### config.mk
export PLATFORM = asap7
export DESIGN_NAME = multi_timer
export DESIGN_NICKNAME = d
export VERILOG_FILES = /design/src/rtl/multi_timer_pkg.sv /design/src/rtl/timer_channel.sv /design/src/rtl/multi_timer.sv
export SDC_FILE = /design/constraint.sdc
export NUM_CORES = 1
export LEC_CHECK = 0
export ABC_AREA = 1
export BUFFER_PORTS_ARGS = -buffer_cell BUFx2_ASAP7_75t_R
export CAP_MARGIN = 20
export CORE_MARGIN = 0.5
export CORE_UTILIZATION = 55
export CORNER = BC
export DETAILED_ROUTE_END_ITERATION = 12
export PLACE_DENSITY = 0.74
export SYNTH_ARGS = -nofsm -noshare
export SYNTH_HDL_FRONTEND = slang
export SYNTH_SLANG_ARGS = --single-unit
### constraint.sdc
# times in ps, capacitances in fF
create_clock -name clock -period 260 [get_ports clock]
set_input_delay 0 -clock clock [delete_from_list [all_inputs] [get_ports clock]]
set_output_delay 0 -clock clock [all_outputs]
set_load 1 [all_outputs]
### src/rtl/multi_timer_pkg.sv
// rtl/multi_timer_pkg.sv - shared channel state encoding and prescaler width helper
package multi_timer_pkg;

    typedef enum logic [1:0] {
        CH_IDLE   = 2'd0,
        CH_RUN    = 2'd1,
        CH_PAUSED = 2'd2
    } ch_state_e;

    // Smallest width able to hold 0..hz-1 (ceil log2, minimum 1).
    function automatic int presc_width(input int hz);
        int w;
        w = 1;
        while ((64'd1 << w) < 64'(hz)) begin
            w = w + 1;
        end
        return w;
    endfunction

endpackage

### src/rtl/timer_channel.sv
// rtl/timer_channel.sv - one countdown channel: state, seconds count, private prescaler, expiry strobe
module timer_channel
    import multi_timer_pkg::*;
#(
    parameter int CLK_HZ  = 100_000_000,
    parameter int VALUE_W = 4
) (
    input  logic               clock,
    input  logic               reset,
    input  logic               start,
    input  logic               pause,
    input  logic [VALUE_W-1:0] value,
    output logic               expired,
    output logic               expired_pulse,
    output logic               running,
    output logic [VALUE_W-1:0] count
);

    localparam int            PW        = presc_width(CLK_HZ);
    localparam logic [PW-1:0] PRESC_MAX = PW'(CLK_HZ - 1);

    ch_state_e          state_q, state_d;
    logic [VALUE_W-1:0] count_q, count_d;
    logic [PW-1:0]      presc_q, presc_d;
    logic               pulse_q, pulse_d;

    always_ff @(posedge clock or negedge reset) begin
        if (!reset) begin
            state_q <= CH_IDLE;
            count_q <= '0;
            presc_q <= '0;
            pulse_q <= 1'b0;
        end else begin
            state_q <= state_d;
            count_q <= count_d;
            presc_q <= presc_d;
            pulse_q <= pulse_d;
        end
    end

    // start overrides everything, including a tick that would expire this cycle
    always_comb begin
        state_d = state_q;
        count_d = count_q;
        presc_d = presc_q;
        pulse_d = 1'b0;
        if (start) begin
            presc_d = '0;
            if (value != '0) begin
                state_d = CH_RUN;
                count_d = value;
            end else begin
                state_d = CH_IDLE;
                count_d = '0;
                pulse_d = 1'b1;
            end
        end else begin
            case (state_q)
                CH_RUN, CH_PAUSED: begin
                    if (pause) begin
                        state_d = CH_PAUSED;
                    end else begin
                        // the resume cycle already counts, so paused cycles are excluded exactly
                        state_d = CH_RUN;
                        if (presc_q == PRESC_MAX) begin
                            presc_d = '0;
                            count_d = count_q - VALUE_W'(1);
                            if (count_q == VALUE_W'(1)) begin
                                state_d = CH_IDLE;
                                pulse_d = 1'b1;
                            end
                        end else begin
                            presc_d = presc_q + PW'(1);
                        end
                    end
                end
                default: begin
                    state_d = CH_IDLE;
                    count_d = '0;
                    presc_d = '0;
                end
            endcase
        end
    end

    assign expired       = (state_q == CH_IDLE);
    assign running       = (state_q == CH_RUN);
    assign expired_pulse = pulse_q;
    assign count         = count_q;

endmodule

### src/rtl/multi_timer.sv
// rtl/multi_timer.sv - N independent seconds countdown channels with shared 1 Hz strobe and blink
module multi_timer
    import multi_timer_pkg::*;
#(
    parameter int CLK_HZ  = 100_000_000,
    parameter int N_CH    = 2,
    parameter int VALUE_W = 4
) (
    input  logic                    clock,
    input  logic                    reset,
    input  logic [N_CH-1:0]         start,
    input  logic [N_CH-1:0]         pause,
    input  logic [N_CH*VALUE_W-1:0] value,
    output logic [N_CH-1:0]         expired,
    output logic [N_CH-1:0]         expired_pulse,
    output logic                    one_hz_enable,
    output logic                    blink,
    output logic [N_CH*VALUE_W-1:0] value_display
);

    localparam int            PW         = presc_width(CLK_HZ);
    localparam logic [PW-1:0] PRESC_MAX  = PW'(CLK_HZ - 1);
    localparam logic [PW-1:0] PRESC_HALF = PW'(CLK_HZ / 2 - 1);

    logic [PW-1:0]   presc_q;
    logic [N_CH-1:0] ch_running;
    logic            any_running;

    genvar i;
    generate
        for (i = 0; i < N_CH; i++) begin : g_ch
            timer_channel #(
                .CLK_HZ (CLK_HZ),
                .VALUE_W(VALUE_W)
            ) u_ch (
                .clock        (clock),
                .reset        (reset),
                .start        (start[i]),
                .pause        (pause[i]),
                .value        (value[i*VALUE_W +: VALUE_W]),
                .expired      (expired[i]),
                .expired_pulse(expired_pulse[i]),
                .running      (ch_running[i]),
                .count        (value_display[i*VALUE_W +: VALUE_W])
            );
        end
    endgenerate

    assign any_running = |ch_running;

    // free-running, unaffected by channel activity
    always_ff @(posedge clock or negedge reset) begin
        if (!reset) begin
            presc_q <= '0;
        end else if (presc_q == PRESC_MAX) begin
            presc_q <= '0;
        end else begin
            presc_q <= presc_q + PW'(1);
        end
    end

    assign one_hz_enable = (presc_q == PRESC_MAX);

    always_ff @(posedge clock or negedge reset) begin
        if (!reset) begin
            blink <= 1'b0;
        end else if (!any_running) begin
            blink <= 1'b0;
        end else if (presc_q == PRESC_HALF || presc_q == PRESC_MAX) begin
            blink <= ~blink;
        end
    end

endmodule

==> impl_metrics.env, run 1 <==
export IMPL_postLayoutCoreUtil=0.644
export IMPL_dp_worst_setup_slack_ps=33.0
export IMPL_start_kind="flip-flop"
export IMPL_synth_simple_gate_area_frac=0.433
export IMPL_syn_inst=735
export IMPL_ios=28
export IMPL_leakagePower_uw=0.0522
export IMPL_dieWidth_um=14.3
export IMPL_yosysTopAreaCellShare=0.377
export IMPL_postCtsResizedCells=0
export IMPL_status="finished, final reports clean"
export IMPL_drtIter0Drc=175
export IMPL_setup_tns_ps=0
export IMPL_drtAntennaViolNets=0
export IMPL_cts_tree="done"
export IMPL_drc=0
export IMPL_grt_start_max_net_pins=38
export IMPL_synth_area_leaders="DFFASRHQNx1, NAND2x1, NOR2x1"
export IMPL_final_layout_size_suffix_gt1_frac=0.232
export IMPL_routed_wl_mm=1.63
export IMPL_stdcell_area_um2=110
export IMPL_num_vias=6439
export IMPL_rsz0062_at_grt="false"
export IMPL_total_power_uw=926
export IMPL_cts_buffers=9
export IMPL_synth_cell_area_um2=96.6
export IMPL_initial_core_util=0.566
export IMPL_wl_m4_um=94
export IMPL_viasPerCell=6.38
export IMPL_fin_crit_ps=245
export IMPL_crit_path_end_kind="primary output"
export IMPL_synth_compound_area_frac=0.0930
export IMPL_grt_pass1_wl_mm=2.77
export IMPL_firstDrtPassIters=4
export IMPL_synth_comb_area_leader="simple AND/OR/NAND/NOR gates"
export IMPL_cts_sinks=96
export IMPL_cts_root_buf="BUFx4"
export IMPL_final_nets=925
export IMPL_finalHoldViolCount=0
export IMPL_clk_pin_slew_ps=21
export IMPL_synth_adder_area_share=0
export IMPL_worst_slack_ps=15.2
export IMPL_grt_overflow_total=0
export IMPL_dieHeight_um=14.3
export IMPL_syn_mean_instance_area_um2=0.131
export IMPL_synthFlopType="DFFASRHQNx1"
export IMPL_yosys_warnings=1
export IMPL_die_area_um2=203
export IMPL_cp_required_ps=260
export IMPL_regToRegSetupSlack_ps=17
export IMPL_syn_to_final_growth_pct=13.7
export IMPL_arrival_ps=245
export IMPL_clk_latency_ps=50
export IMPL_gp_congestion=0.592
export IMPL_dpl_cell_area_um2=105
export IMPL_path_class="reg2out"
export IMPL_synthXorXnorAreaFrac=0.0300
export IMPL_synth_seq_cells=96
export IMPL_cts_buffer_depth=2
export IMPL_fin_crit_sh=0.942
export IMPL_wl_m3_um=872
export IMPL_timing_fmax_ghz=4.08
export IMPL_yosysMostFrequentCell="NAND2x1"
export IMPL_netlist_top_cells_count="NAND2x1, NOR2x1, INVx1"
export IMPL_yosys_area_top_type="DFFASRHQNx1"
export IMPL_num_rows=48
export IMPL_portBuffers=27
export IMPL_drv_cap=0
export IMPL_wire_per_inst_um=1.62
export IMPL_peakVddDrop_uv=3360
export IMPL_worst_pin_slew_ps=129
export IMPL_slew_headroom=0.597
export IMPL_first_global_vias=6197
export IMPL_pwr_density_cell_nw_per_um2=8420
export IMPL_hp_class="in2reg"
export IMPL_fin_skew_ps=3.87
export IMPL_hpwl_mm=1.23
export IMPL_yosysSeqAreaShare=0.377
export IMPL_htree_levels=3
export IMPL_wl_m2_um=631
export IMPL_crit_fanout=8
export IMPL_core_area_um2=171
export IMPL_setup_viol=0
export IMPL_grt_use_total=0.101
export IMPL_drv_slew=0
export IMPL_netlist_cell_type_count=36
export IMPL_async_flop_share=1.00
export IMPL_n_antenna_cell=0
## per-stage QoR
| stage | hold WS, ps | std cells |
|---|---|---|
| after floorplan | -16.9 | 830 |
| after global placement | 17.3 | 945 |
| after detailed placement | 17.9 | 945 |
| after CTS | 0.746 | 1010 |
| after global routing | 1.21 | 1010 |
| final | 2.54 | 1010 |
## cell usage in the layout, fill, tap and decap left out, types with 11 or more instances in the layout
master | synthesis | layout
AND3x1 | 48 | 48
AOI21x1 | 17 | 17
BUFx2 | 6 | 79
XOR2x2 | 15 | 15
AND2x2 | 42 | 42
NAND2x2 | 11 | 11
OAI21x1 | 34 | 34
TIEHIx1 | 1 | 96
AO21x1 | 14 | 14
NOR2x2 | 15 | 15
INVx1 | 99 | 99
NOR2x1 | 107 | 107
NOR3x1 | 16 | 16
NAND2x1 | 124 | 124
DFFASRHQNx1 | 96 | 96
NAND3x1 | 22 | 22
## cells by family (layout without fill, tap and decap cells)
logic type / after synthesis / count (layout)
XOR/XNOR: 18 / 18
flip-flops: 96 / 96
AO/OA/AOI/OAI: 80 / 80
other: 1 / 96
AND/OR/NAND/NOR: 420 / 420
buffers and inverters: 120 / 204
## power by group
group          switching, uW  leakage, uW  internal (uW)  total, uW
sequential              20.5      0.00985            353        373
clock                    184      0.00118            128        312
combinational            141       0.0411            100        241
## worst max-delay path: stages, from the launching register on
cell,delay [ps]
DFFASRHQNx1,54
NOR2x2,18
NAND2x1,23
NOR2x2,22
NAND3x1,41
INVx2,17
BUFx2,18
## routing by layer
| metal | track usage | vias to the layer above | share of wire |
|---|---|---|---|
| M5 | 0.0265 | 0 | 0.022 |
| M7 | 0 | - | 0 |
| M3 | 0.220 | 261 | 0.53 |
| M6 | 0 | 0 | 0 |
| M2 | 0.231 | 3582 | 0.39 |
| M4 | 0.0142 | 39 | 0.058 |
| M1 | - | 2557 | - |
## worst paths after layout
path                                                        end                                start  cells after the start
max                                               one_hz_enable                 presc_q[0]$_DFF_PN0_                      6
min                        g_ch[1].u_ch.expired_pulse$_DFF_PN0_                             value[6]                      6
max reg2reg                   g_ch[1].u_ch.count[1]$_DFFE_PN0P_  g_ch[1].u_ch.presc_q[4]$_DFFE_PN0P_                     10
min reg2reg                                presc_q[0]$_DFF_PN0_                 presc_q[0]$_DFF_PN0_                      0
max in group asynchronous  g_ch[0].u_ch.presc_q[12]$_DFFE_PN0P_                                reset                      5
min in group asynchronous  g_ch[1].u_ch.presc_q[16]$_DFFE_PN0P_                                reset                      5
## cell type report
cell class / instances / area (um^2)
Fill cell: 944 / 60.9
Multi-Input combinational cell: 518 / 53.7
Sequential cell: 96 / 36.4
Timing Repair Buffer: 85 / 6.47
Inverter: 105 / 4.78
Tie cell: 96 / 4.20
Tap cell: 96 / 2.80
Clock buffer: 12 / 1.34
Clock inverter: 2 / 0.190
## sequential cells by signal, summed over array words and instances (netlist names)
signal	cells
g_ch.u_ch.expired_pulse	2
g_ch.u_ch.state_q	4
presc_q	27
g_ch.u_ch.count	8
g_ch.u_ch.presc_q	54
blink	1
## what timing repair did
| item | CTS | global route |
|---|---|---|
| hold endpoints to repair | 64 | 0 |
| setup buffers | 0 | 0 |
| hold buffers | 51 | 0 |
| setup endpoints to repair | 0 | 0 |
Note: power is estimated with default switching activity, not from simulation.
==> run 2, diff against run 1 <==
Settings changed: ABC_AREA 1 to default, CELL_PAD_IN_SITES_DETAIL_PLACEMENT from default to 0, CELL_PAD_IN_SITES_GLOBAL_PLACEMENT from default to 1, CORE_UTILIZATION 55 to 51, PLACE_DENSITY 0.74 to default, PLACE_DENSITY_LB_ADDON from default to 0.1.
==> impl_metrics.env, run 2 <==
export IMPL_status="finished, final reports clean"
export IMPL_drc=0
export IMPL_reg2reg_to="g_ch[1].u_ch.count[3]$_DFFE_PN0P_"
export IMPL_crit_fanout=9
export IMPL_worst_pin_slew_ps=79.7
export IMPL_crit_path_end_kind="primary output"
export IMPL_grt_pass1_wl_mm=2.26
export IMPL_cts_buffers=9
export IMPL_setup_viol=0
export IMPL_netlist_cell_type_count=38
export IMPL_yosys_warnings=1
export IMPL_wire_per_inst_um=1.78
export IMPL_clk_latency_ps=50
export IMPL_dieHeight_um=13.3
export IMPL_hpwl_um=945
export IMPL_path_class="reg2out"
export IMPL_pwr_density_cell_nw_per_um2=9460
export IMPL_dp_worst_setup_slack_ps=20.7
export IMPL_yosysTopAreaCellShare=0.472
export IMPL_fin_cells=765
export IMPL_seq_area_um2=36.4
export IMPL_syn_inst=504
export IMPL_yosysMostFrequentCell="DFFASRHQNx1"
export IMPL_leakagePower_uw=0.0415
export IMPL_initial_core_util=0.520
export IMPL_drv_cap=0
export IMPL_routed_wl_mm=1.36
export IMPL_start_kind="flip-flop"
export IMPL_drtIter0Drc=107
export IMPL_finalHoldViolCount=0
export IMPL_min_to="g_ch[0].u_ch.state_q[1]$_DFF_PN0_"
export IMPL_regMostFlops="g_ch.u_ch.presc_q"
export IMPL_firstDrtPassIters=4
export IMPL_final_layout_size_suffix_gt1_frac=0.287
export IMPL_fin_skew_ps=4.08
export IMPL_dp_cells=703
export IMPL_yosys_area_top_type="DFFASRHQNx1"
export IMPL_grt_use_total=0.0980
export IMPL_synth_seq_cells=96
export IMPL_die_area_um2=177
export IMPL_portBuffers=27
export IMPL_largest_register_ffs=54
export IMPL_cp_required_ps=260
export IMPL_fin_crit_sh=0.960
export IMPL_first_global_vias=4838
export IMPL_synth_area_leaders="DFFASRHQNx1, AND3x1, XOR2x2"
export IMPL_fillCellCount=811
export IMPL_synthFlopType="DFFASRHQNx1"
export IMPL_peakVddDrop_uv=3570
export IMPL_async_flop_share=1.00
export IMPL_drtAntennaViolNets=0
export IMPL_netlist_top_cells_count="DFFASRHQNx1, AND3x1, INVx1"
export IMPL_drv_slew=0
export IMPL_htree_levels=3
export IMPL_timing_fmax_ghz=4.01
export IMPL_arrival_ps=250
export IMPL_final_cell_mix="DFFASRHQNx1, TIEHIx1, BUFx2"
export IMPL_worst_slack_ps=10.4
export IMPL_clk_pin_slew_ps=21
export IMPL_synth_cell_area_um2=77.1
export IMPL_num_rows=45
export IMPL_hp_start="pause[0]"
export IMPL_regToRegSetupSlack_ps=14
export IMPL_num_vias=5367
export IMPL_viasPerCell=7.02
export IMPL_syn_to_final_growth_pct=16.9
export IMPL_ios=28
export IMPL_cts_root_buf="BUFx4"
export IMPL_yosysSeqAreaShare=0.472
export IMPL_setup_tns_ps=0
export IMPL_slew_headroom=0.751
export IMPL_multi_input_area_um2=36.7
export IMPL_core_area_um2=148
export IMPL_hp_class="in2reg"
export IMPL_gp_congestion=0.538
export IMPL_final_nets=684
export IMPL_startpoint="presc_q[3]$_DFF_PN0_"
export IMPL_dieWidth_um=13.3
export IMPL_syn_mean_instance_area_um2=0.153
export IMPL_reg2reg_from="g_ch[1].u_ch.presc_q[22]$_DFFE_PN0P_"
export IMPL_fin_crit_ps=250
export IMPL_cts_sinks=96
export IMPL_grt_start_max_net_pins=48
export IMPL_n_antenna_cell=0
export IMPL_grt_overflow_total=0
export IMPL_reg2reg_depth=7
export IMPL_cts_tree="done"
export IMPL_cts_buffer_depth=2
export IMPL_hold_depth=4
run 2: cell type report:
class,instances,share of cell area
tie,96,0.0466
multi-input combinational,340,0.407
clock inverter,3,0.00291
inverter,42,0.0204
timing repair buffer,85,0.0717
tap,90,0.0291
clock buffer,13,0.0186
sequential,96,0.404
run 2: cell families (layout without fill, tap and decap cells):
kind of cell / Yosys count / after routing / share of synthesized area
and+or+nand+nor: 232 / 232 / 0.290
DFF: 96 / 96 / 0.472
AOI/OAI and AO/OA: 79 / 79 / 0.124
buffers and inverters: 67 / 143 / 0.0526
xor gates and xnor gates: 29 / 29 / 0.0605
other: 1 / 96 / 0.000567
run 2: stage by stage:
| step | hold slack (ps) | utilization | total power [uW] | cell area, um^2 |
|---|---|---|---|---|
| floorplan | -16.9 | - | 458 | 81.2 |
| global placement | 12.9 | 0.571 | 488 | 84.7 |
| detailed placement | 13.1 | 0.571 | 488 | 84.7 |
| CTS | 0.0557 | 0.607 | 857 | 90.0 |
| global route | 0.439 | 0.608 | 884 | 90.1 |
| finish | 1.51 | 0.608 | 852 | 90.1 |
run 2: where the power goes:
| group | switching, uW | internal (uW) | total (uW) |
|---|---|---|---|
| combinational | 79.6 | 59.9 | 140 |
| clock | 189 | 168 | 357 |
| sequential | 17.1 | 338 | 355 |
run 2: how the worst max path moves through the flow:
stage | to | slack (ps) | cells after the start
2_1_floorplan | presc_q[20]$_DFF_PN0_ | 35 | 6
3_3_place_gp | presc_q[20]$_DFF_PN0_ | 24 | 5
5_1_grt | one_hz_enable | -0.2 | 6
3_5_place_dp | presc_q[20]$_DFF_PN0_ | 21 | 5
6_report | one_hz_enable | 10 | 6
4_1_cts | one_hz_enable | 8 | 6
run 2: timing repair:
item	CTS	global route
setup buffers	1	1
resized for setup	1	0
pin swaps	0	0
hold buffers	44	0
endpoints found under the setup margin	1	1
hold endpoints to repair	40	0
run 2: worst max-delay path, stage by stage (launching register included):
cell and delay [ps]:
DFFASRHQNx1 48, OR5x2 47, OR3x4 41, NOR3x2 17, NAND2x2 15, INVx1 13, BUFx2 16
run 2: metal layers:
metal | vias up | wire [um] | GRT usage
M2 | 3075 | 559 | 0.246
M4 | 24 | 88 | 0.0168
M3 | 227 | 689 | 0.193
M5 | 2 | 24 | 0.0272
M6 | 0 | 0 | 0
M7 | - | 0 | 0
M1 | 2039 | - | -
==> run 3, diff against run 2 <==
==> constraint.sdc (replaced) <==
# times in ps, capacitances in fF
create_clock -name clock -period 260 [get_ports clock]
set_input_delay 26 -clock clock [delete_from_list [all_inputs] [get_ports clock]]
set_output_delay 26 -clock clock [all_outputs]
set_load 1 [all_outputs]
==> impl_metrics.env, run 3 (synthesized netlist as in run 2, its figures left out) <==
export IMPL_cts_buffers=9
export IMPL_dieHeight_um=13.3
export IMPL_num_vias=5305
export IMPL_peakVddDrop_uv=3170
export IMPL_cts_buffer_depth=2
export IMPL_fin_skew_ps=4.13
export IMPL_p_sw_uw=294
export IMPL_path_class="reg2reg"
export IMPL_dieWidth_um=13.3
export IMPL_swShare=0.376
export IMPL_fin_crit_ps=248
export IMPL_setup_tns_ps=0
export IMPL_rsz0062_at_grt="false"
export IMPL_setup_viol=0
export IMPL_drtAntennaViolNets=0
export IMPL_final_cell_mix="DFFASRHQNx1, TIEHIx1, AND3x1"
export IMPL_drv_slew=0
export IMPL_power_frac_clock=0.383
export IMPL_drc=0
export IMPL_firstDrtPassIters=4
export IMPL_clk_latency_ps=50
export IMPL_first_global_vias=4783
export IMPL_dpl_cell_area_um2=85.0
export IMPL_htree_levels=3
export IMPL_hpwl_um=957
export IMPL_die_area_um2=177
export IMPL_pwr_density_cell_nw_per_um2=8870
export IMPL_ios=28
export IMPL_crit_fanout=9
export IMPL_hold_depth=3
export IMPL_timing_fmax_ghz=4.03
export IMPL_postCtsResizedCells=0
export IMPL_routed_wl_mm=1.34
export IMPL_stdcell_area_um2=88.2
export IMPL_hp_class="in2reg"
export IMPL_cts_tree="done"
export IMPL_fillCellCount=785
export IMPL_final_layout_size_suffix_gt1_frac=0.264
export IMPL_drtIter0Drc=152
export IMPL_n_antenna_cell=0
export IMPL_clk_pin_slew_ps=22
export IMPL_arrival_ps=285
export IMPL_wire_per_inst_um=1.80
export IMPL_share_comb_of_total_power=0.163
export IMPL_finalHoldViolCount=0
export IMPL_slew_headroom=0.581
export IMPL_final_nets=664
export IMPL_core_area_um2=148
export IMPL_portBuffers=27
export IMPL_cp_required_ps=297
export IMPL_initial_core_util=0.520
export IMPL_cts_root_buf="BUFx4"
export IMPL_start_kind="flip-flop"
export IMPL_grt_pass1_wl_mm=2.21
export IMPL_grt_overflow_total=0
export IMPL_worst_pin_slew_ps=134
export IMPL_syn_to_final_growth_pct=14.5
export IMPL_crit_path_end_kind="flip-flop"
export IMPL_reg2reg_depth=6
export IMPL_sequentialPowerShare=0.454
export IMPL_status="finished, final reports clean"
export IMPL_p_int_uw=489
export IMPL_viasPerCell=7.12
export IMPL_cts_sinks=96
export IMPL_fin_crit_sh=0.954
export IMPL_regMostFlops="g_ch.u_ch.presc_q"
export IMPL_num_rows=45
export IMPL_leakagePower_uw=0.0407
export IMPL_grt_start_max_net_pins=42
export IMPL_drv_cap=0
export IMPL_total_power_uw=783
export IMPL_gp_congestion=0.540
export IMPL_grt_use_total=0.0957
export IMPL_largest_register_ffs=54
-- run 3: changes by cell type in the layout (fill, tap and decap cells not counted) --
cell	before	now
NAND2x1	29	30
INVx4	1	4
INVx5	1	0
BUFx8	3	0
NAND2x2	1	0
INVx3	1	3
BUFx3	13	20
BUFx2	71	44
BUFx12	1	0
-- run 3: cell type report --
type	instances	area, um^2	area share
Tap cell	90	2.62	0.0297
Timing Repair Buffer	65	5.10	0.0578
Inverter	42	1.84	0.0208
Clock buffer	9	0.919	0.0104
Tie cell	96	4.20	0.0476
Clock inverter	7	0.569	0.00644
Multi-Input combinational cell	340	36.6	0.415
Sequential cell	96	36.4	0.412
-- run 3: timing repair --
item / CTS / global route
hold buffers: 14 / 3
pin swaps: 1 / 1
cloned: 0 / 0
hold endpoints to repair: 16 / 5
endpoints found under the setup margin: 1 / 1
setup buffers: 3 / 3
-- run 3: worst paths after layout --
kind                                                      from                                    to  slack [ps]
min in group asynchronous                                reset  g_ch[1].u_ch.presc_q[24]$_DFFE_PN0P_          10
max                                       presc_q[0]$_DFF_PN0_                 presc_q[20]$_DFF_PN0_          12
min reg2reg                g_ch[1].u_ch.presc_q[7]$_DFFE_PN0P_   g_ch[1].u_ch.presc_q[7]$_DFFE_PN0P_          44
max reg2reg                               presc_q[0]$_DFF_PN0_                 presc_q[20]$_DFF_PN0_          12
min                                                   pause[1]  g_ch[1].u_ch.presc_q[25]$_DFFE_PN0P_           4
max in group asynchronous                                reset                 presc_q[15]$_DFF_PN0_         169
-- run 3: critical path, stage by stage, from the launching register on --
cell and delay [ps]:
DFFASRHQNx1 45, OR5x2 42, BUFx3 18, OR4x1 46, OR3x2 40, XOR2x2 27, AND2x2 14
-- run 3: metrics by stage --
| stage | cells | hold WS, ps | setup slack [ps] | util |
|---|---|---|---|---|
| floorplan | 599 | 9.10 | 35.3 | - |
| global placement | 706 | 43.1 | 22.9 | 0.573 |
| detailed placement | 706 | 43.7 | 20.4 | 0.573 |
| CTS | 739 | 0.148 | 2.54 | 0.592 |
| global route | 745 | 2.41 | 2.12 | 0.595 |
| finish | 745 | 3.71 | 12.0 | 0.595 |
-- run 3: power by group through the flow --
stage          clock [uW]  combinational, uW  sequential (uW)
2_1_floorplan           0               95.3              363
3_3_place_gp            0                122              366
3_5_place_dp            0                123              366
4_1_cts               305                127              355
5_1_grt               321                136              357
6_report              299                128              355
-- run 3: metal layers --
| metal | vias up | GRT usage | wire length, um | share of wire |
|---|---|---|---|---|
| M7 | - | 0 | 0 | 0 |
| M6 | 0 | 0 | 0 | 0 |
| M5 | 0 | 0.0276 | 24 | 0.018 |
| M4 | 25 | 0.0195 | 89 | 0.066 |
| M3 | 247 | 0.189 | 685 | 0.51 |
| M2 | 3034 | 0.234 | 540 | 0.40 |
| M1 | 1999 | - | - | - |
